Note: the PDK is modified. The flow below ran on ASAP7 with modified .lib files, in which the cells' delays, pin capacitances and power were randomly rescaled. The results are therefore not those of the original ASAP7. The other PDK files (.lef, .gds, wire RC) are unchanged.

$ cat src/rtl/scan_sequencer_pkg.sv
// Shared types and constants for the digit scan sequencer.
// Imported by the interface, the index finder and the top level.
package scan_sequencer_pkg;

    typedef enum logic [1:0] {
        ST_IDLE,
        ST_DWELL,
        ST_BLANK
    } state_t;

    localparam int SEL_W   = 3;
    localparam int NUM_DIG = 8;

    localparam logic [1:0] ENA_ON  = 2'b10;
    localparam logic [1:0] ENA_OFF = 2'b01;

endpackage

$ cat src/rtl/scan_sequencer_if.sv
// Control and decoder-drive bundle of the scan sequencer.
// master = scan controller, slave = sequencer.
interface scan_sequencer_if;
    import scan_sequencer_pkg::*;

    logic               iStart;
    logic               iStop;
    logic               iMode;
    logic [NUM_DIG-1:0] iMask;
    logic [SEL_W-1:0]   oSel;
    logic [1:0]         oEna;
    logic               oBusy;
    logic               oDone;
    logic               oWrap;

    modport master (
        output iStart, iStop, iMode, iMask,
        input  oSel, oEna, oBusy, oDone, oWrap
    );

    modport slave (
        input  iStart, iStop, iMode, iMask,
        output oSel, oEna, oBusy, oDone, oWrap
    );

endinterface

$ cat src/rtl/scan_sequencer_mask_next_idx.sv
// Rotating priority finder: first set mask bit above cur, modulo 8.
// wrap flags that the search passed index 7; none flags an empty mask.
module mask_next_idx
    import scan_sequencer_pkg::*;
(
    input  logic [SEL_W-1:0]   cur,
    input  logic [NUM_DIG-1:0] mask,
    output logic [SEL_W-1:0]   nxt,
    output logic               wrap,
    output logic               none
);

    logic [SEL_W:0] w_sum;

    // Descending offsets so the nearest hit is the last assignment.
    always_comb begin
        nxt   = cur;
        wrap  = 1'b0;
        none  = 1'b1;
        w_sum = '0;
        for (int k = NUM_DIG; k >= 1; k--) begin
            w_sum = {1'b0, cur} + (SEL_W + 1)'(k);
            if (mask[w_sum[SEL_W-1:0]]) begin
                nxt  = w_sum[SEL_W-1:0];
                wrap = w_sum[SEL_W];
                none = 1'b0;
            end
        end
    end

endmodule

$ cat src/rtl/scan_sequencer.sv
// Scan sequencer: steps a decoder select through enabled digits,
// holding each for a dwell time and blanking between digits.
module scan_sequencer
    import scan_sequencer_pkg::*;
#(
    parameter int DWELL_CYCLES = 4000,
    parameter int BLANK_CYCLES = 100,
    parameter int CNT_W        = 16
) (
    input logic iClk,
    input logic iRst_n,
    scan_sequencer_if.slave bus
);

    localparam logic [CNT_W-1:0] DWELL_LAST =
        CNT_W'(DWELL_CYCLES - 1);
    localparam logic [CNT_W-1:0] BLANK_LAST =
        CNT_W'((BLANK_CYCLES == 0) ? 0 : BLANK_CYCLES - 1);
    localparam logic NO_BLANK = (BLANK_CYCLES == 0);

    state_t           r_state;
    logic [CNT_W-1:0] r_cnt;
    logic [SEL_W-1:0] r_sel;
    logic [1:0]       r_ena;
    logic             r_busy;
    logic             r_done;
    logic             r_wrap;
    logic             r_mode;

    logic [SEL_W-1:0] w_start_idx;
    logic             w_start_wrap;
    logic             w_start_none;
    logic [SEL_W-1:0] w_adv_idx;
    logic             w_adv_wrap;
    logic             w_adv_none;
    logic             w_start_ok;
    logic             w_adv;

    // Searching up from 7 yields the lowest enabled digit.
    mask_next_idx u_start_idx (
        .cur  (3'd7),
        .mask (bus.iMask),
        .nxt  (w_start_idx),
        .wrap (w_start_wrap),
        .none (w_start_none)
    );

    mask_next_idx u_adv_idx (
        .cur  (r_sel),
        .mask (bus.iMask),
        .nxt  (w_adv_idx),
        .wrap (w_adv_wrap),
        .none (w_adv_none)
    );

    assign w_start_ok = w_start_wrap & ~w_start_none;

    assign w_adv =
        ((r_state == ST_DWELL) && (r_cnt == DWELL_LAST) && NO_BLANK) ||
        ((r_state == ST_BLANK) && (r_cnt == BLANK_LAST));

    always_ff @(posedge iClk or negedge iRst_n) begin
        if (!iRst_n) begin
            r_state <= ST_IDLE;
            r_cnt   <= '0;
            r_sel   <= '0;
            r_ena   <= ENA_OFF;
            r_busy  <= 1'b0;
            r_done  <= 1'b0;
            r_wrap  <= 1'b0;
            r_mode  <= 1'b0;
        end else begin
            r_done <= 1'b0;
            r_wrap <= 1'b0;
            if (bus.iStop) begin
                r_state <= ST_IDLE;
                r_cnt   <= '0;
                r_ena   <= ENA_OFF;
                r_busy  <= 1'b0;
            end else if (w_adv) begin
                r_cnt <= '0;
                if (w_adv_none || (w_adv_wrap && !r_mode)) begin
                    r_state <= ST_IDLE;
                    r_ena   <= ENA_OFF;
                    r_busy  <= 1'b0;
                    r_done  <= 1'b1;
                    r_wrap  <= w_adv_wrap & ~w_adv_none;
                end else begin
                    r_state <= ST_DWELL;
                    r_sel   <= w_adv_idx;
                    r_ena   <= ENA_ON;
                    r_wrap  <= w_adv_wrap;
                end
            end else begin
                unique case (r_state)
                    ST_IDLE: begin
                        if (bus.iStart && w_start_ok) begin
                            r_state <= ST_DWELL;
                            r_cnt   <= '0;
                            r_sel   <= w_start_idx;
                            r_ena   <= ENA_ON;
                            r_busy  <= 1'b1;
                            r_mode  <= bus.iMode;
                        end
                    end
                    ST_DWELL: begin
                        if (r_cnt == DWELL_LAST) begin
                            r_state <= ST_BLANK;
                            r_cnt   <= '0;
                            r_ena   <= ENA_OFF;
                        end else begin
                            r_cnt <= r_cnt + 1'b1;
                        end
                    end
                    ST_BLANK: begin
                        r_cnt <= r_cnt + 1'b1;
                    end
                    default: begin
                        r_state <= ST_IDLE;
                        r_ena   <= ENA_OFF;
                        r_busy  <= 1'b0;
                    end
                endcase
            end
        end
    end

    assign bus.oSel  = r_sel;
    assign bus.oEna  = r_ena;
    assign bus.oBusy = r_busy;
    assign bus.oDone = r_done;
    assign bus.oWrap = r_wrap;

endmodule

$ cat src/flat_wrapper.sv
// flat-port wrapper written by rule: the top's interface ports become plain ports
module scan_sequencer_flat import scan_sequencer_pkg::*;
#(
    parameter int DWELL_CYCLES = 4000,
    parameter int BLANK_CYCLES = 100,
    parameter int CNT_W        = 16
)
  (iClk, iRst_n, bus_iStart, bus_iStop, bus_iMode, bus_iMask, bus_oSel, bus_oEna, bus_oBusy, bus_oDone, bus_oWrap);
  scan_sequencer_if bus_i ();
  input logic iClk;
  input logic iRst_n;
  input wire logic [$bits(bus_i.iStart)-1:0] bus_iStart;
  input wire logic [$bits(bus_i.iStop)-1:0] bus_iStop;
  input wire logic [$bits(bus_i.iMode)-1:0] bus_iMode;
  input wire logic [$bits(bus_i.iMask)-1:0] bus_iMask;
  output wire logic [$bits(bus_i.oSel)-1:0] bus_oSel;
  output wire logic [$bits(bus_i.oEna)-1:0] bus_oEna;
  output wire logic [$bits(bus_i.oBusy)-1:0] bus_oBusy;
  output wire logic [$bits(bus_i.oDone)-1:0] bus_oDone;
  output wire logic [$bits(bus_i.oWrap)-1:0] bus_oWrap;
  assign bus_i.iStart = bus_iStart;
  assign bus_i.iStop = bus_iStop;
  assign bus_i.iMode = bus_iMode;
  assign bus_i.iMask = bus_iMask;
  assign bus_oSel = bus_i.oSel;
  assign bus_oEna = bus_i.oEna;
  assign bus_oBusy = bus_i.oBusy;
  assign bus_oDone = bus_i.oDone;
  assign bus_oWrap = bus_i.oWrap;
  scan_sequencer #(.DWELL_CYCLES(DWELL_CYCLES), .BLANK_CYCLES(BLANK_CYCLES), .CNT_W(CNT_W)) u_core (.iClk(iClk), .iRst_n(iRst_n), .bus(bus_i));
endmodule
$ cat config.mk
export PLATFORM = asap7
export DESIGN_NAME = scan_sequencer_flat
export DESIGN_NICKNAME = d
export VERILOG_FILES = /design/src/rtl/scan_sequencer_pkg.sv /design/src/rtl/scan_sequencer_if.sv /design/src/rtl/scan_sequencer_mask_next_idx.sv /design/src/rtl/scan_sequencer.sv /design/src/flat_wrapper.sv
export SDC_FILE = /design/constraint.sdc
export NUM_CORES = 1
export LEC_CHECK = 0
export BUFFER_PORTS_ARGS = -buffer_cell BUFx2_ASAP7_75t_R
export CAP_MARGIN = 20
export CORE_MARGIN = 1
export CORE_UTILIZATION = 50
export CORNER = TC
export CTS_BUF_LIST = BUFx4_ASAP7_75t_R
export DETAILED_ROUTE_END_ITERATION = 10
export PLACE_DENSITY = 0.69
export RECOVER_POWER = 50
export SLEW_MARGIN = 20
export SYNTH_ARGS = -nofsm -noshare
export SYNTH_HDL_FRONTEND = slang
export SYNTH_HIERARCHICAL = 1
export SYNTH_MINIMUM_KEEP_SIZE = 0
export SYNTH_SLANG_ARGS = --single-unit
export TC_NLDM_LIB_FILES = /design/modified/asap7sc7p5t_AO_RVT_TT_nldm_211120.lib /design/modified/asap7sc7p5t_INVBUF_RVT_TT_nldm_220122.lib /design/modified/asap7sc7p5t_OA_RVT_TT_nldm_211120.lib /design/modified/asap7sc7p5t_SIMPLE_RVT_TT_nldm_211120.lib /design/modified/asap7sc7p5t_SEQ_RVT_TT_nldm_220123.lib
$ cat constraint.sdc
# times in ps, capacitances in fF
create_clock -name iClk -period 530 [get_ports iClk]
set_clock_uncertainty 5 [all_clocks]
set_input_delay 26.5 -clock iClk [delete_from_list [all_inputs] [get_ports iClk]]
set_output_delay 26.5 -clock iClk [all_outputs]
set_load 5 [all_outputs]
$ cat asap7_excerpts/config.mk
# Some lines of asap7/config.mk
# A value set with ?= is a default, which the design's own settings replace.
export DONT_USE_CELLS          = *x1p*_ASAP7* *xp*_ASAP7*
export DONT_USE_CELLS          += SDF* ICG*
export IO_PLACER_H             ?= M4
export IO_PLACER_V             ?= M5
export MIN_ROUTING_LAYER       ?= M2
export MIN_CLK_ROUTING_LAYER   ?= M4
export MAX_ROUTING_LAYER       ?= M7
$ cat asap7_excerpts/tech.lef
# Some lines of asap7/lef/asap7_tech_1x_201209.lef
LAYER M1
  TYPE ROUTING ;
  DIRECTION VERTICAL ;
  PITCH 0.036 ;
  WIDTH 0.018 ;
END M1
LAYER M2
  TYPE ROUTING ;
  DIRECTION HORIZONTAL ;
  WIDTH 0.018 ;
  PITCH 0.045 0.036 ;
END M2
LAYER M3
  TYPE ROUTING ;
  DIRECTION VERTICAL ;
  PITCH 0.036 ;
  WIDTH 0.018 ;
END M3
LAYER M4
  TYPE ROUTING ;
  DIRECTION HORIZONTAL ;
  PITCH 0.048 ;
  WIDTH 0.024 ;
END M4
LAYER M5
  TYPE ROUTING ;
  DIRECTION VERTICAL ;
  PITCH 0.048 ;
  WIDTH 0.024 ;
END M5
LAYER M6
  TYPE ROUTING ;
  DIRECTION HORIZONTAL ;
  PITCH 0.064 ;
  WIDTH 0.032 ;
END M6
LAYER M7
  TYPE ROUTING ;
  DIRECTION VERTICAL ;
  PITCH 0.064 ;
  WIDTH 0.032 ;
  TYPE ROUTING ;
  DIRECTION VERTICAL ;
END M7
# Some lines of asap7/lef/asap7sc7p5t_28_R_1x_220121a.lef
SITE asap7sc7p5t
  CLASS CORE ;
  SIZE 0.054 BY 0.270 ;
END asap7sc7p5t
$ cat asap7_excerpts/setRC.tcl
# Some lines of asap7/setRC.tcl
# Resistance in kohm and capacitance in fF, per um of wire. Final timing uses extracted values instead.
set_layer_rc -layer M2 -resistance 4.62311E-02 -capacitance 1.84542E-01
set_layer_rc -layer M3 -resistance 3.63251E-02 -capacitance 1.53955E-01
set_layer_rc -layer M4 -resistance 2.03083E-02 -capacitance 1.89434E-01
set_layer_rc -layer M5 -resistance 1.93005E-02 -capacitance 1.71593E-01
set_layer_rc -layer M6 -resistance 1.18619E-02 -capacitance 1.76146E-01
set_layer_rc -layer M7 -resistance 1.25311E-02 -capacitance 1.47030E-01
set_wire_rc -signal -resistance 3.23151E-02 -capacitance 1.73323E-01
set_wire_rc -clock -resistance 5.13971E-02 -capacitance 1.44549E-01
$ cat asap7_excerpts/modified/cells.lib
/* Modified .lib (not the original ASAP7 values) */
/* An excerpt, not the whole library; the values are the modified ones that the flow read. It holds,
   for a selection of cell families, the type with the most instances after synthesis (run 1). Some
   cells of the worst setup path after layout (run 1) are included. Delay tables are given for some
   arcs of that path, cut to the rows and columns near its slews and loads. Of an arc's conditions,
   only those that set its delay on the path are kept. The other tables are samples, cut to their
   first index points. Units and nominal conditions, the same in each file, are given once.
   Everything else is left out. */
/* /design/modified/asap7sc7p5t_AO_RVT_TT_nldm_211120.lib (modified) */
library (asap7sc7p5t_AO_RVT_TT_nldm_211120) {
  delay_model : table_lookup;
  capacitive_load_unit (1,ff);
  leakage_power_unit : "1pW";
  time_unit : "1ps";
  voltage_unit : "1V";
  nom_voltage : 0.7;
  lu_table_template (delay_template_7x7_x1) {
    variable_1 : input_net_transition;
    variable_2 : total_output_net_capacitance;
  }
  cell (AO21x1_ASAP7_75t_R) {
    area : 0.08748;
    leakage_power () {
      value : 109.2;
    }
    pin (Y) {
      direction : output;
      function : "(A1 * A2) + (B)";
    }
    pin (A1) {
      direction : input;
      capacitance : 0.689471;
    }
    pin (A2) {
      direction : input;
      capacitance : 0.706825;
    }
    pin (B) {
      direction : input;
      capacitance : 0.707714;
    }
  }
  cell (AOI21x1_ASAP7_75t_R) {
    area : 0.11664;
    pin (Y) {
      direction : output;
      function : "(!A1 * !B) + (!A2 * !B)";
      timing () {
        related_pin : "B";
        timing_sense : negative_unate;
        timing_type : combinational;
        when : "(A1 * !A2)";
        cell_rise (delay_template_7x7_x1) {
          index_1 ("10, 20");
          index_2 ("0.72, 1.44");
          values ( \
            "11.1664, 13.9652", \
            "14.1366, 17.0269" \
          );
        }
      }
    }
    pin (A1) {
      direction : input;
      capacitance : 1.37952;
    }
    pin (A2) {
      direction : input;
      capacitance : 1.19448;
    }
    pin (B) {
      direction : input;
      capacitance : 1.40662;
    }
  }
}
/* /design/modified/asap7sc7p5t_INVBUF_RVT_TT_nldm_220122.lib (modified) */
library (asap7sc7p5t_INVBUF_RVT_TT_nldm_211120) {
  lu_table_template (delay_template_7x7_x1) {
    variable_1 : input_net_transition;
    variable_2 : total_output_net_capacitance;
  }
  cell (BUFx3_ASAP7_75t_R) {
    area : 0.08748;
    leakage_power () {
      value : 229.192;
    }
    pin (Y) {
      direction : output;
      function : "A";
    }
    pin (A) {
      direction : input;
      capacitance : 0.724028;
    }
  }
  cell (BUFx6f_ASAP7_75t_R) {
    area : 0.1458;
    pin (Y) {
      direction : output;
      function : "A";
      timing () {
        related_pin : "A";
        timing_sense : positive_unate;
        timing_type : combinational;
        cell_fall (delay_template_7x7_x1) {
          index_1 ("40, 80");
          index_2 ("23.04, 46.08, 92.16");
          values ( \
            "39.4563, 51.9892, 76.8785", \
            "48.1281, 60.7442, 85.5433" \
          );
        }
      }
    }
    pin (A) {
      direction : input;
      capacitance : 1.3833;
    }
  }
  cell (INVx1_ASAP7_75t_R) {
    area : 0.04374;
    leakage_power () {
      value : 50.6472;
    }
    pin (Y) {
      direction : output;
      function : "!A";
      timing () {
        related_pin : "A";
        timing_sense : negative_unate;
        timing_type : combinational;
        cell_fall (delay_template_7x7_x1) {
          index_1 ("10, 20, 40");
          index_2 ("5.76, 11.52");
          values ( \
            "17.1459, 30.3603", \
            "19.6649, 32.9433", \
            "24.8848, 38.0951" \
          );
        }
      }
    }
    pin (A) {
      direction : input;
      capacitance : 0.694319;
    }
  }
}
/* /design/modified/asap7sc7p5t_OA_RVT_TT_nldm_211120.lib (modified) */
library (asap7sc7p5t_OA_RVT_TT_nldm_211120) {
  lu_table_template (delay_template_7x7_x1) {
    variable_1 : input_net_transition;
    variable_2 : total_output_net_capacitance;
  }
  power_lut_template (power_template_7x7_x1) {
    variable_1 : input_transition_time;
    variable_2 : total_output_net_capacitance;
  }
  cell (OA211x2_ASAP7_75t_R) {
    area : 0.11664;
    leakage_power () {
      value : 174.291;
    }
    pin (Y) {
      direction : output;
      function : "(A1 * B * C) + (A2 * B * C)";
      internal_power () {
        related_pin : "C";
        when : "(!A1 * A2 * B)";
        rise_power (power_template_7x7_x1) {
          index_1 ("5, 10");
          index_2 ("1.44, 2.88, 5.76");
          values ( \
            "0.197047, 0.20352, 0.211789", \
            "0.194983, 0.201601, 0.210439" \
          );
        }
      }
    }
    pin (A1) {
      direction : input;
      capacitance : 0.546663;
    }
    pin (A2) {
      direction : input;
      capacitance : 0.578937;
    }
    pin (B) {
      direction : input;
      capacitance : 0.441069;
    }
    pin (C) {
      direction : input;
      capacitance : 0.452988;
    }
  }
  cell (OAI21x1_ASAP7_75t_R) {
    area : 0.11664;
    pin (Y) {
      direction : output;
      function : "(!A1 * !A2) + (!B)";
      timing () {
        related_pin : "A2";
        timing_sense : negative_unate;
        timing_type : combinational;
        cell_rise (delay_template_7x7_x1) {
          index_1 ("10, 20");
          index_2 ("0.72, 1.44");
          values ( \
            "8.65127, 10.7558", \
            "10.4771, 12.7344" \
          );
        }
      }
    }
    pin (A1) {
      direction : input;
      capacitance : 1.24589;
    }
    pin (A2) {
      direction : input;
      capacitance : 1.0668;
    }
    pin (B) {
      direction : input;
      capacitance : 1.40077;
    }
  }
}
/* /design/modified/asap7sc7p5t_SIMPLE_RVT_TT_nldm_211120.lib (modified) */
library (asap7sc7p5t_SIMPLE_RVT_TT_nldm_211120) {
  lu_table_template (delay_template_7x7_x1) {
    variable_1 : input_net_transition;
    variable_2 : total_output_net_capacitance;
  }
  power_lut_template (power_template_7x7_x1) {
    variable_1 : input_transition_time;
    variable_2 : total_output_net_capacitance;
  }
  cell (AND2x2_ASAP7_75t_R) {
    area : 0.08748;
    leakage_power () {
      value : 94.3652;
    }
    pin (Y) {
      direction : output;
      function : "(A * B)";
    }
    pin (A) {
      direction : input;
      capacitance : 0.546158;
    }
    pin (B) {
      direction : input;
      capacitance : 0.594744;
    }
  }
  cell (AND3x1_ASAP7_75t_R) {
    area : 0.08748;
    pin (Y) {
      direction : output;
      function : "(A * B * C)";
      timing () {
        related_pin : "C";
        timing_sense : positive_unate;
        timing_type : combinational;
        cell_fall (delay_template_7x7_x1) {
          index_1 ("5, 10, 20");
          index_2 ("1.44, 2.88");
          values ( \
            "13.442, 17.1271", \
            "14.8135, 18.5092", \
            "17.3818, 21.0862" \
          );
        }
      }
    }
    pin (A) {
      direction : input;
      capacitance : 0.666423;
    }
    pin (B) {
      direction : input;
      capacitance : 0.624907;
    }
    pin (C) {
      direction : input;
      capacitance : 0.624088;
    }
  }
  cell (NAND2x1_ASAP7_75t_R) {
    area : 0.08748;
    leakage_power () {
      value : 124.08;
    }
    pin (Y) {
      direction : output;
      function : "(!A) + (!B)";
      timing () {
        related_pin : "B";
        timing_sense : negative_unate;
        timing_type : combinational;
        cell_fall (delay_template_7x7_x1) {
          index_1 ("10, 20, 40");
          index_2 ("0.72, 1.44, 2.88");
          values ( \
            "8.3066, 10.48, 14.7028", \
            "10.4201, 13.371, 18.1006", \
            "13.1618, 17.2372, 23.6304" \
          );
        }
      }
      internal_power () {
        related_pin : "B";
        rise_power (power_template_7x7_x1) {
          index_1 ("5, 10, 20");
          index_2 ("0.72, 1.44");
          values ( \
            "0.364523, 0.379023", \
            "0.350182, 0.361543", \
            "0.335995, 0.34464" \
          );
        }
      }
    }
    pin (A) {
      direction : input;
      capacitance : 1.04959;
    }
    pin (B) {
      direction : input;
      capacitance : 1.04975;
    }
  }
  cell (NOR2x1_ASAP7_75t_R) {
    area : 0.08748;
    leakage_power () {
      value : 71.3946;
    }
    pin (Y) {
      direction : output;
      function : "(!A * !B)";
      timing () {
        related_pin : "B";
        timing_sense : negative_unate;
        timing_type : combinational;
        cell_fall (delay_template_7x7_x1) {
          index_1 ("10, 20, 40");
          index_2 ("0.72, 1.44");
          values ( \
            "5.70836, 7.27127", \
            "7.35972, 9.34548", \
            "9.62533, 12.3319" \
          );
        }
      }
    }
    pin (A) {
      direction : input;
      capacitance : 1.50204;
    }
    pin (B) {
      direction : input;
      capacitance : 1.52577;
    }
  }
  cell (OR3x1_ASAP7_75t_R) {
    area : 0.08748;
    leakage_power () {
      value : 72.1141;
    }
    pin (Y) {
      direction : output;
      function : "(A) + (B) + (C)";
      timing () {
        related_pin : "B";
        timing_sense : positive_unate;
        timing_type : combinational;
        cell_rise (delay_template_7x7_x1) {
          index_1 ("20, 40");
          index_2 ("1.44, 2.88, 5.76");
          values ( \
            "18.4334, 23.4099, 33.1617", \
            "21.9883, 27.0105, 36.7911" \
          );
        }
      }
    }
    pin (A) {
      direction : input;
      capacitance : 0.875433;
    }
    pin (B) {
      direction : input;
      capacitance : 0.818532;
    }
    pin (C) {
      direction : input;
      capacitance : 0.818955;
    }
  }
  cell (TIEHIx1_ASAP7_75t_R) {
    area : 0.04374;
    leakage_power () {
      value : 0.552405;
    }
    pin (H) {
      direction : output;
      function : "1";
    }
  }
  cell (XOR2x2_ASAP7_75t_R) {
    area : 0.16038;
    leakage_power () {
      value : 160.328;
    }
    pin (Y) {
      direction : output;
      function : "(A * !B) + (!A * B)";
      timing () {
        related_pin : "A";
        timing_sense : positive_unate;
        timing_type : combinational;
        when : "!B";
        cell_rise (delay_template_7x7_x1) {
          index_1 ("5, 10, 20");
          index_2 ("1.44, 2.88, 5.76");
          values ( \
            "22.1734, 25.9339, 32.3788", \
            "23.3346, 27.0925, 33.5373", \
            "25.4876, 29.2281, 35.6504" \
          );
        }
      }
    }
    pin (A) {
      direction : input;
      capacitance : 1.04975;
    }
    pin (B) {
      direction : input;
      capacitance : 1.10812;
    }
  }
}
/* /design/modified/asap7sc7p5t_SEQ_RVT_TT_nldm_220123.lib (modified) */
library (asap7sc7p5t_SEQ_RVT_TT_nldm_220123) {
  lu_table_template (delay_template_7x7) {
    variable_1 : input_net_transition;
    variable_2 : total_output_net_capacitance;
  }
  power_lut_template (passive_power_template_7x1) {
    variable_1 : input_transition_time;
  }
  cell (DFFASRHQNx1_ASAP7_75t_R) {
    area : 0.37908;
    leakage_power () {
      value : 219.302;
    }
    pin (QN) {
      direction : output;
      function : "IQN";
      timing () {
        related_pin : "CLK";
        timing_sense : non_unate;
        timing_type : rising_edge;
        cell_rise (delay_template_7x7) {
          index_1 ("10, 20, 40");
          index_2 ("1.44, 2.88, 5.76");
          values ( \
            "35.4993, 40.7055, 49.3114", \
            "37.5567, 42.7573, 51.3602", \
            "40.9502, 46.1575, 54.7628" \
          );
        }
      }
    }
    pin (CLK) {
      direction : input;
      capacitance : 0.513818;
      internal_power () {
        when : "(!D * !RESETN * !SETN * !QN)";
        rise_power (passive_power_template_7x1) {
          index_1 ("5, 10, 20");
          values ( \
            "0.483295, 0.478035, 0.469203" \
          );
        }
      }
    }
    pin (D) {
      direction : input;
      capacitance : 0.623464;
    }
    pin (RESETN) {
      direction : input;
      capacitance : 0.821167;
    }
    pin (SETN) {
      direction : input;
      capacitance : 1.19819;
    }
    ff (IQN,IQNN) {
      clear : "!SETN";
      clocked_on : "CLK";
      next_state : "!D";
      preset : "!RESETN";
    }
  }
}
Results with the modified .lib:
==> Use of the excerpt's cells after synthesis (run 1) <==
{ "synth_cells_by_type": {"columns": ["lib_cell", "n", "area_um2"], "rows": [
  ["NAND2x1", 55, 4.811],
  ["INVx1", 46, 2.012],
  ["OA211x2", 40, 4.666],
  ["OR3x1", 28, 2.449],
  ["AND2x2", 27, 2.362],
  ["DFFASRHQNx1", 26, 9.856],
  ["OAI21x1", 26, 3.033],
  ["AND3x1", 18, 1.575],
  ["AO21x1", 16, 1.400],
  ["BUFx3", 13, 1.137],
  ["BUFx6f", 10, 1.458],
  ["NOR2x1", 10, 0.875],
  ["XOR2x2", 8, 1.283],
  ["AOI21x1", 7, 0.816],
  ["TIEHIx1", 1, 0.044],
  ["other types (23)", 121, 14.478],
  ["total", 452, 52.255]
]} }

==> Slew, load and delay along the final worst setup path (run 1) <==
Loads are pin plus wire capacitance. Wire resistance can move a delay away from a plain table lookup.
{ "layout_launch": {"kind": "reg2reg", "launch_clk_at_ps": 54.4} }
{ "layout_arcs": {"columns": ["lib_cell", "pins", "edges", "wire_delay_in_ps", "in_slew_ps", "load_cap_fF", "arc_delay_ps", "t_out_ps"], "rows": [
  ["DFFASRHQNx1", "CLK->QN", "rise->rise", 0.0, 28.7, 2.30, 42.0, 96.5],
  ["INVx1", "A->Y", "rise->fall", 0.2, 21.2, 8.88, 26.6, 123.3],
  ["BUFx6f", "A->Y", "fall->fall", 0.6, 47.3, 25.70, 39.1, 163.0],
  ["NAND2x1", "A->Y", "fall->rise", 5.9, 41.8, 1.08, 24.2, 193.1],
  ["OA211x2", "B->Y", "rise->rise", 0.1, 24.1, 5.56, 30.9, 224.1],
  ["OR3x1", "B->Y", "rise->rise", 0.4, 24.5, 4.60, 29.7, 254.2],
  ["NAND2x1", "B->Y", "rise->fall", 0.5, 38.6, 1.62, 17.7, 272.4],
  ["OR4x1", "A->Y", "fall->fall", 0.1, 20.9, 1.13, 31.8, 304.4],
  ["OAI21x1", "A2->Y", "fall->rise", 0.1, 14.5, 1.15, 10.7, 315.2],
  ["AO32x1", "A3->Y", "rise->rise", 0.2, 13.8, 1.75, 28.3, 343.6],
  ["AO21x1", "A2->Y", "rise->rise", 0.3, 21.7, 2.44, 27.5, 371.4],
  ["NOR2x1", "B->Y", "rise->fall", 0.2, 24.9, 0.81, 8.2, 379.8],
  ["AND3x1", "C->Y", "fall->fall", 0.1, 9.5, 1.56, 14.9, 394.8],
  ["AO21x1", "B->Y", "fall->fall", 0.1, 10.7, 4.17, 32.9, 427.8],
  ["OA211x2", "B->Y", "fall->fall", 0.6, 32.3, 1.49, 33.2, 461.7],
  ["AOI21x1", "B->Y", "fall->rise", 0.1, 11.5, 0.78, 11.8, 473.6]
]} }
{ "layout_path_end": {"arrival_time_ps": 473.7, "required_ps": 571.2, "path_slack_ps": 97.5} }

Results with the modified .lib:
==> flow_summary.ini, run 1 <==
[run_status]
status = finished clean

[detailed_routing]
wl_m3_um = 545
wl_um = 1030
drc = 0
drt-initial-drc-count = 99
ant_nets = 0
avgRoutedWirePerCell_um = 1.86
wl_m4_um = 70
wirelength_m2_um = 405
vias = 4249
viasPerCell = 7.66
dr.pass1.iters = 4

[timing]
hold_viol_final = 0
maxSlewViolCount = 0
slew_headroom_pct = 61.3
fin_setup_tns_ps = 0
fmax_ghz = 2.31
finalCritPeriodShare_pct = 81.6
setup_viol = 0
rsz0062_at_grt = no
worst_pin_slew_ps = 124
fin_crit_ps = 432

[die]
io_pins = 21
start_util_pct = 51.5
die_area_um2 = 149
rows = 37
die_h_um = 12.2
die_x_um = 12.2
core_um2 = 101

[final_layout]
drive_above_1_share_pct = 31.6
diodes = 0
syn_to_final_growth_pct = 4.32
stdcell_count = 555
fillerInstances = 583
layout.nets = 495

[power]
p_switching_w = 0.000290
pwr-share-comb_pct = 81.9
clkPwrFrac_pct = 5.2
power.density_nw_per_um2 = 12400
internal-power_w = 0.000387
leakagePower_nw = 36.5
seq_power_share_pct = 12.9
max-vdd-ir-drop_uv = 4080
p_sw_share_pct = 42.9

[grt]
grt-ovfl-total = 0
grt_pass1_wl_um = 1680
grt_use_total_pct = 8.21
grt_max_degree = 36
grt_pass1_vias = 3679

[synth]
async_reset_ff_share_pct = 100
ys_seq_area_share_pct = 18.9
syn_avg_cell_area_um2 = 0.116
ys_seq_elements = 26
ys.flop_type = DFFASRHQNx1
syn_area_um2 = 52.3
synth_cells = 452
ys_types = 38
yosys_warnings = 35

[clocking]
hold_buffers = 3
cts_tree = built
clkSinkCount = 26
clk-insertion-delay-late_ps = 56
root_buffer = BUFx4
cts_buffer_depth = 2
cts_buffers = 3
post_cts_resize_count = 0
h-tree-depth = 1
clkTransAtPathRegs_ps = 29
postCtsSetupBuffers = 0

[setup_path]
critPathBufInv = 2
path_cells = INVx1 > BUFx6f > NAND2x1 > OA211x2 > OR3x1 > NAND2x1 > OR4x1 > OAI21x1 > AO32x1 > AO21x1 > NOR2x1 > AND3x1 > AO21x1 > OA211x2 > AOI21x1
crit_fanout = 28
cp_slowest_stage_delay_ps = 42
crit_slowest_cell = DFFASRHQNx1
crit_family = compound AO/OA/AOI/OAI gates
crit_arrival_ps = 474
end_kind = flip-flop
worstSetupPathType = flip-flop to flip-flop
cp-start-kind = flip-flop
cp.required_ps = 571

[hold_path]
hp-class = input pin to flip-flop

[flow_run]
max-cap-violations = 0

[placed_design]
dp_cells = 548
dp.final_hpwl_um = 796
gp_congestion = 0.545
port_buffers = 20
[cell type report]
type	count	area [um^2]	area share [%]
inverters	50	2.25	4.12
clock buffers	3	0.306	0.562
multi-input cells	345	36.6	67.2
well taps	74	2.16	3.96
flip-flops and latches	26	9.86	18.1
tie cells	31	1.36	2.49
clock inverters	1	0.0583	0.107
repair buffers	25	1.91	3.50
[power groups by stage]
stage / logic, W / registers, W / clock network [W]
after global routing: 0.000573 / 0.0000875 / 0.0000372
after CTS: 0.000551 / 0.0000873 / 0.0000353
final: 0.000555 / 0.0000872 / 0.0000351
after floorplan: 0.000547 / 0.0000880 / 0
after global placement: 0.000546 / 0.0000896 / 0
after detailed placement: 0.000550 / 0.0000896 / 0
[state kept, by name (all words and copies together) (netlist names)]
register,flops
u_core/r_cnt,16
u_core/bus.oSel,3
u_core/r_state,2
u_core/bus.oBusy,1
u_core/bus.oDone,1
u_core/bus.oEna,1
u_core/bus.oWrap,1
u_core/r_mode,1
[final timing paths]
path	start	end	slack [ps]	cells past startpoint
min in group asynchronous	iRst_n	u_core/r_mode	12	2
worst max-delay path	u_core/bus.oSel[0]	u_core/bus.oSel[0]	98	15
max in group asynchronous	iRst_n	u_core/bus.oEna[0]	468	2
worst min-delay path	bus_iMode	u_core/r_mode	3	3
worst max register to register	u_core/bus.oSel[0]	u_core/bus.oSel[0]	98	15
worst min register to register	u_core/bus.oSel[0]	u_core/bus.oSel[0]	34	1
[per-stage QoR]
step	utilization (%)	cell area [um^2]	worst slack, ps	total power [W]	hold slack, ps
final	53.8	54.5	97.5	0.000677	2.94
after detailed placement	53.2	53.9	103	0.000639	34.5
after global routing	53.8	54.5	86.2	0.000698	2.65
after floorplan	-	53.6	121	0.000635	5.23
after CTS	53.8	54.5	103	0.000674	2.97
after global placement	53.2	53.9	111	0.000636	34.3
[worst min-delay path: cells and delay by family]
family / cells / cell delay [ps]
buffers and inverters: 2 / 32
AOI/OAI and AO/OA: 1 / 16
[cells in the mapped netlist (all sizes together), types with 4 or more instances]
cell type	n	share of area, %
INV	50	4.3
BUF	30	6.7
AO21	16	2.7
OR3	30	5.1
OA21	13	2.5
AND4	11	2.1
NAND3	4	1.2
AOI22	8	2.2
NOR2	10	1.7
OA211	40	8.9
XNOR2	7	2.1
XOR2	8	2.5
AO22	6	1.5
AOI21	7	1.6
AND5	5	1.1
AO32	6	1.3
DFFASRHQN	26	19
AND2	30	5.4
OAI21	26	5.8
NAND2	55	9.2
OR4	10	2.0
NOR3	4	1.2
AO221	7	2.0
OR2	13	2.2
AND3	20	3.4
[cell families after synthesis]
logic type	after synthesis	share of synthesized area, %
and+or+nand+nor	195	35.2
buffers and inverters	80	11.0
xor gates and xnor gates	15	4.60
other	1	0.0837
DFF	26	18.9
AOI/OAI and AO/OA	135	30.2
[per-layer routing]
layer	part of all wire (%)	vias to the layer above	global-route usage, %
M7	0	-	0
M3	53	200	17.6
M4	6.8	11	0.642
M1	-	1650	-
M2	39	2386	19.8
M6	0	0	0
M5	1.1	2	1.49
[layout by cell type, fill, tap and decap left out, types with 7 or more instances in the layout]
master,n
OR4x1,10
OR3x1,28
INVx1,46
OAI21x1,26
AOI21x1,7
OR2x2,13
AND4x1,11
BUFx2,23
AO21x1,16
TIEHIx1,31
NOR2x1,10
OA21x2,13
XOR2x2,8
OA211x2,40
NAND2x1,55
AND2x2,27
DFFASRHQNx1,26
XNOR2x2,7
AND3x1,18
AOI22x1,8
(Power assumes the default switching activity.)
==> inputs of run 2 (changes only) <==
--- a/config.mk
+++ b/config.mk
@@ -5,6 +5,7 @@
 export SDC_FILE = /design/constraint.sdc
 export NUM_CORES = 1
 export LEC_CHECK = 0
+export ABC_AREA = 1
 export BUFFER_PORTS_ARGS = -buffer_cell BUFx2_ASAP7_75t_R
 export CAP_MARGIN = 20
 export CORE_MARGIN = 1
@@ -12,7 +13,7 @@
 export CORNER = TC
 export CTS_BUF_LIST = BUFx4_ASAP7_75t_R
 export DETAILED_ROUTE_END_ITERATION = 10
-export PLACE_DENSITY = 0.69
+export PLACE_DENSITY = 0.72
 export RECOVER_POWER = 50
 export SLEW_MARGIN = 20
 export SYNTH_ARGS = -nofsm -noshare
==> constraint.sdc (replaced) <==
# times in ps, capacitances in fF
create_clock -name iClk -period 370 [get_ports iClk]
set_clock_uncertainty 5 [all_clocks]
set_input_delay 18.5 -clock iClk [delete_from_list [all_inputs] [get_ports iClk]]
set_output_delay 18.5 -clock iClk [all_outputs]
set_load 5 [all_outputs]
Results with the modified .lib:
==> run 2 against run 1 <==
Compared with the run above: synthesized area is 5.5% higher; final cell count is 12% higher; worst hold slack worse by 1.4 ps; sequential cell count stayed put; critical path depth is 3 higher; sequential power is 54% higher; largest cell class unchanged.
==> flow_summary.ini, run 2 <==
[synth]
synth.most_common_cell = NOR2x1
synth_cells = 498
ys_seq_area_share_pct = 17.9
synth.area.top_cells = DFFASRHQNx1 (18%), NOR2x1 (18%), OAI21x1 (18%)
ys_types = 31
syn_area_um2 = 55.1
ys.flop_type = DFFASRHQNx1
synth_top_cell_by_area = DFFASRHQNx1
yosys-top-cells-count = NOR2x1 (112), OAI21x1 (83), INVx1 (61)
synth_top_area_share_pct = 17.9
yosys_warnings = 35
ys_seq_elements = 26
async_reset_ff_share_pct = 100
syn_avg_cell_area_um2 = 0.111

[placed_design]
dp.final_hpwl_um = 810
gp_congestion = 0.527
port_buffers = 20

[die]
io_pins = 21
start_util_pct = 51.6
die_x_um = 12.5
die_h_um = 12.5
rows = 38
die_area_um2 = 156
core_um2 = 107

[power]
max-vdd-ir-drop_uv = 11000
pwr-share-comb_pct = 81.2
clkPwrFrac_pct = 4.9
leakagePower_nw = 39.9
report.power.total_w = 0.000961
seq_power_share_pct = 13.9
internal-power_w = 0.000484
p_switching_w = 0.000476
p_sw_share_pct = 49.6
power.density_nw_per_um2 = 16400

[detailed_routing]
wl_m3_um = 466
wirelength_m2_um = 395
drt-initial-drc-count = 44
drc = 0
wl_um = 946
dr.pass1.iters = 3
vias = 3977
viasPerCell = 6.42
wl_m4_um = 71
ant_nets = 0
avgRoutedWirePerCell_um = 1.53

[timing]
maxSlewViolCount = 0
fin_crit_ps = 353
rsz0062_at_grt = no
fin_setup_tns_ps = 0
fin_hold_ws_ps = 1.52
slew_headroom_pct = 61.3
fmax_ghz = 2.83
setup_viol = 0
worst_pin_slew_ps = 124
hold_viol_final = 0
finalCritPeriodShare_pct = 95.4

[final_layout]
syn_to_final_growth_pct = 5.95
largest_reg_flops = 16
drive_above_1_share_pct = 25.2
final_common_cell = NOR2x1
diodes = 0
final_cell_mix = NOR2x1 (112), OAI21x1 (83), INVx1 (60), AND2x2 (39), AND3x1 (34)
regMostFlops = u_core/r_cnt
layout.nets = 558

[flow_run]
max-cap-violations = 0

[setup_path]
reg2reg_from = u_core/bus.oSel[0]
worstSetupPathType = flip-flop to flip-flop
crit_fanout = 12
timing.rr.end = u_core/bus.oSel[2]
reg2regPathDepth = 18
cp.required_ps = 418
cp-start-kind = flip-flop
r2r_slack_ps = 17
end_kind = flip-flop
crit_arrival_ps = 401

[clocking]
clkTransAtPathRegs_ps = 27
cts_buffer_depth = 2
root_buffer = BUFx4
clkSinkCount = 26
cts_buffers = 3
cts_tree = built
h-tree-depth = 1
clk-insertion-delay-late_ps = 54
postCtsSetupBuffers = 0

[hold_path]
whs_endpoint = u_core/bus.oDone
whs_path_depth = 3
min-delay-start = bus_iStop
hp-class = input pin to flip-flop

[grt]
grt_pass1_vias = 3770
grt_use_total_pct = 7.78
grt-ovfl-total = 0
grt_pass1_wl_um = 1630
grt_max_degree = 27

[run_status]
status = finished clean
## run 2: timing repair
item	4_1_cts	5_1_grt
endpoints found under the setup margin	0	2
resized for setup	0	1
hold buffers	2	0
hold endpoints to repair	26	0
## run 2: kinds of logic after synthesis
| group | synth area share, % |
|---|---|
| xor gates and xnor gates | 2.41 |
| buffers and inverters | 12.1 |
| AOI/OAI and AO/OA | 25.5 |
| and+or+nand+nor | 42.1 |
| other | 0.0793 |
| DFF | 17.9 |
## run 2: layout make-up
| cell class | instances | area (um^2) |
|---|---|---|
| fillers | 624 | 48.5 |
| multi-input cells | 376 | 38.6 |
| flip-flops and latches | 26 | 9.86 |
| inverters | 80 | 3.88 |
| repair buffers | 29 | 2.33 |
| well taps | 76 | 2.22 |
| tie cells | 29 | 1.27 |
| clock buffers | 3 | 0.306 |
## run 2: power groups by stage
stage	sequential, W	clock (W)	combinational, W
2_1_floorplan	0.000135	0	0.000746
3_3_place_gp	0.000137	0	0.000773
3_5_place_dp	0.000137	0	0.000779
4_1_cts	0.000133	0.0000475	0.000781
5_1_grt	0.000134	0.0000496	0.000815
6_report	0.000134	0.0000471	0.000780
## run 2: how the worst max path moves through the flow
stage	start	endpoint	cells after the start
2_1_floorplan	u_core/bus.oSel[1]	u_core/r_state[0]	18
3_3_place_gp	u_core/bus.oSel[1]	u_core/bus.oSel[1]	18
3_5_place_dp	u_core/bus.oSel[1]	u_core/bus.oSel[2]	18
4_1_cts	u_core/bus.oSel[1]	u_core/bus.oSel[2]	18
5_1_grt	u_core/bus.oSel[0]	u_core/bus.oSel[1]	18
6_report	u_core/bus.oSel[0]	u_core/bus.oSel[2]	18
## run 2: layer usage
metal	GRT usage [%]	part of all wire, %
M2	19.5	42
M3	16.2	49
M6	0	0
M4	0.969	7.5
M7	0	0
M5	0.785	1.3
## run 2: worst max-delay path: stages (launching register included)
cell and delay (ps):
DFFASRHQNx1 35, INVx1 24, BUFx6f 36, AND2x2 20, NOR2x1 13, NOR2x1 13, OAI21x1 18, AND2x4 21
OA21x2 18, OAI21x1 7, AND2x2 15, OAI21x1 10, AOI21x1 13, NAND2x1 12, AND2x2 17, AND4x1 31
NOR2x1 21, NOR2x1 12, NOR2x1 7
## run 2: per-stage QoR
| stage | instance area, um^2 | std cells | setup slack (ps) | utilization [%] |
|---|---|---|---|---|
| floorplan | 56.4 | 526 | 19.4 | - |
| global route | 58.4 | 619 | 3.48 | 54.6 |
| detailed placement | 58.0 | 614 | 16.4 | 54.2 |
| global placement | 58.0 | 614 | 18.7 | 54.2 |
| finish | 58.4 | 619 | 17.2 | 54.6 |
| CTS | 58.4 | 619 | 15.5 | 54.6 |
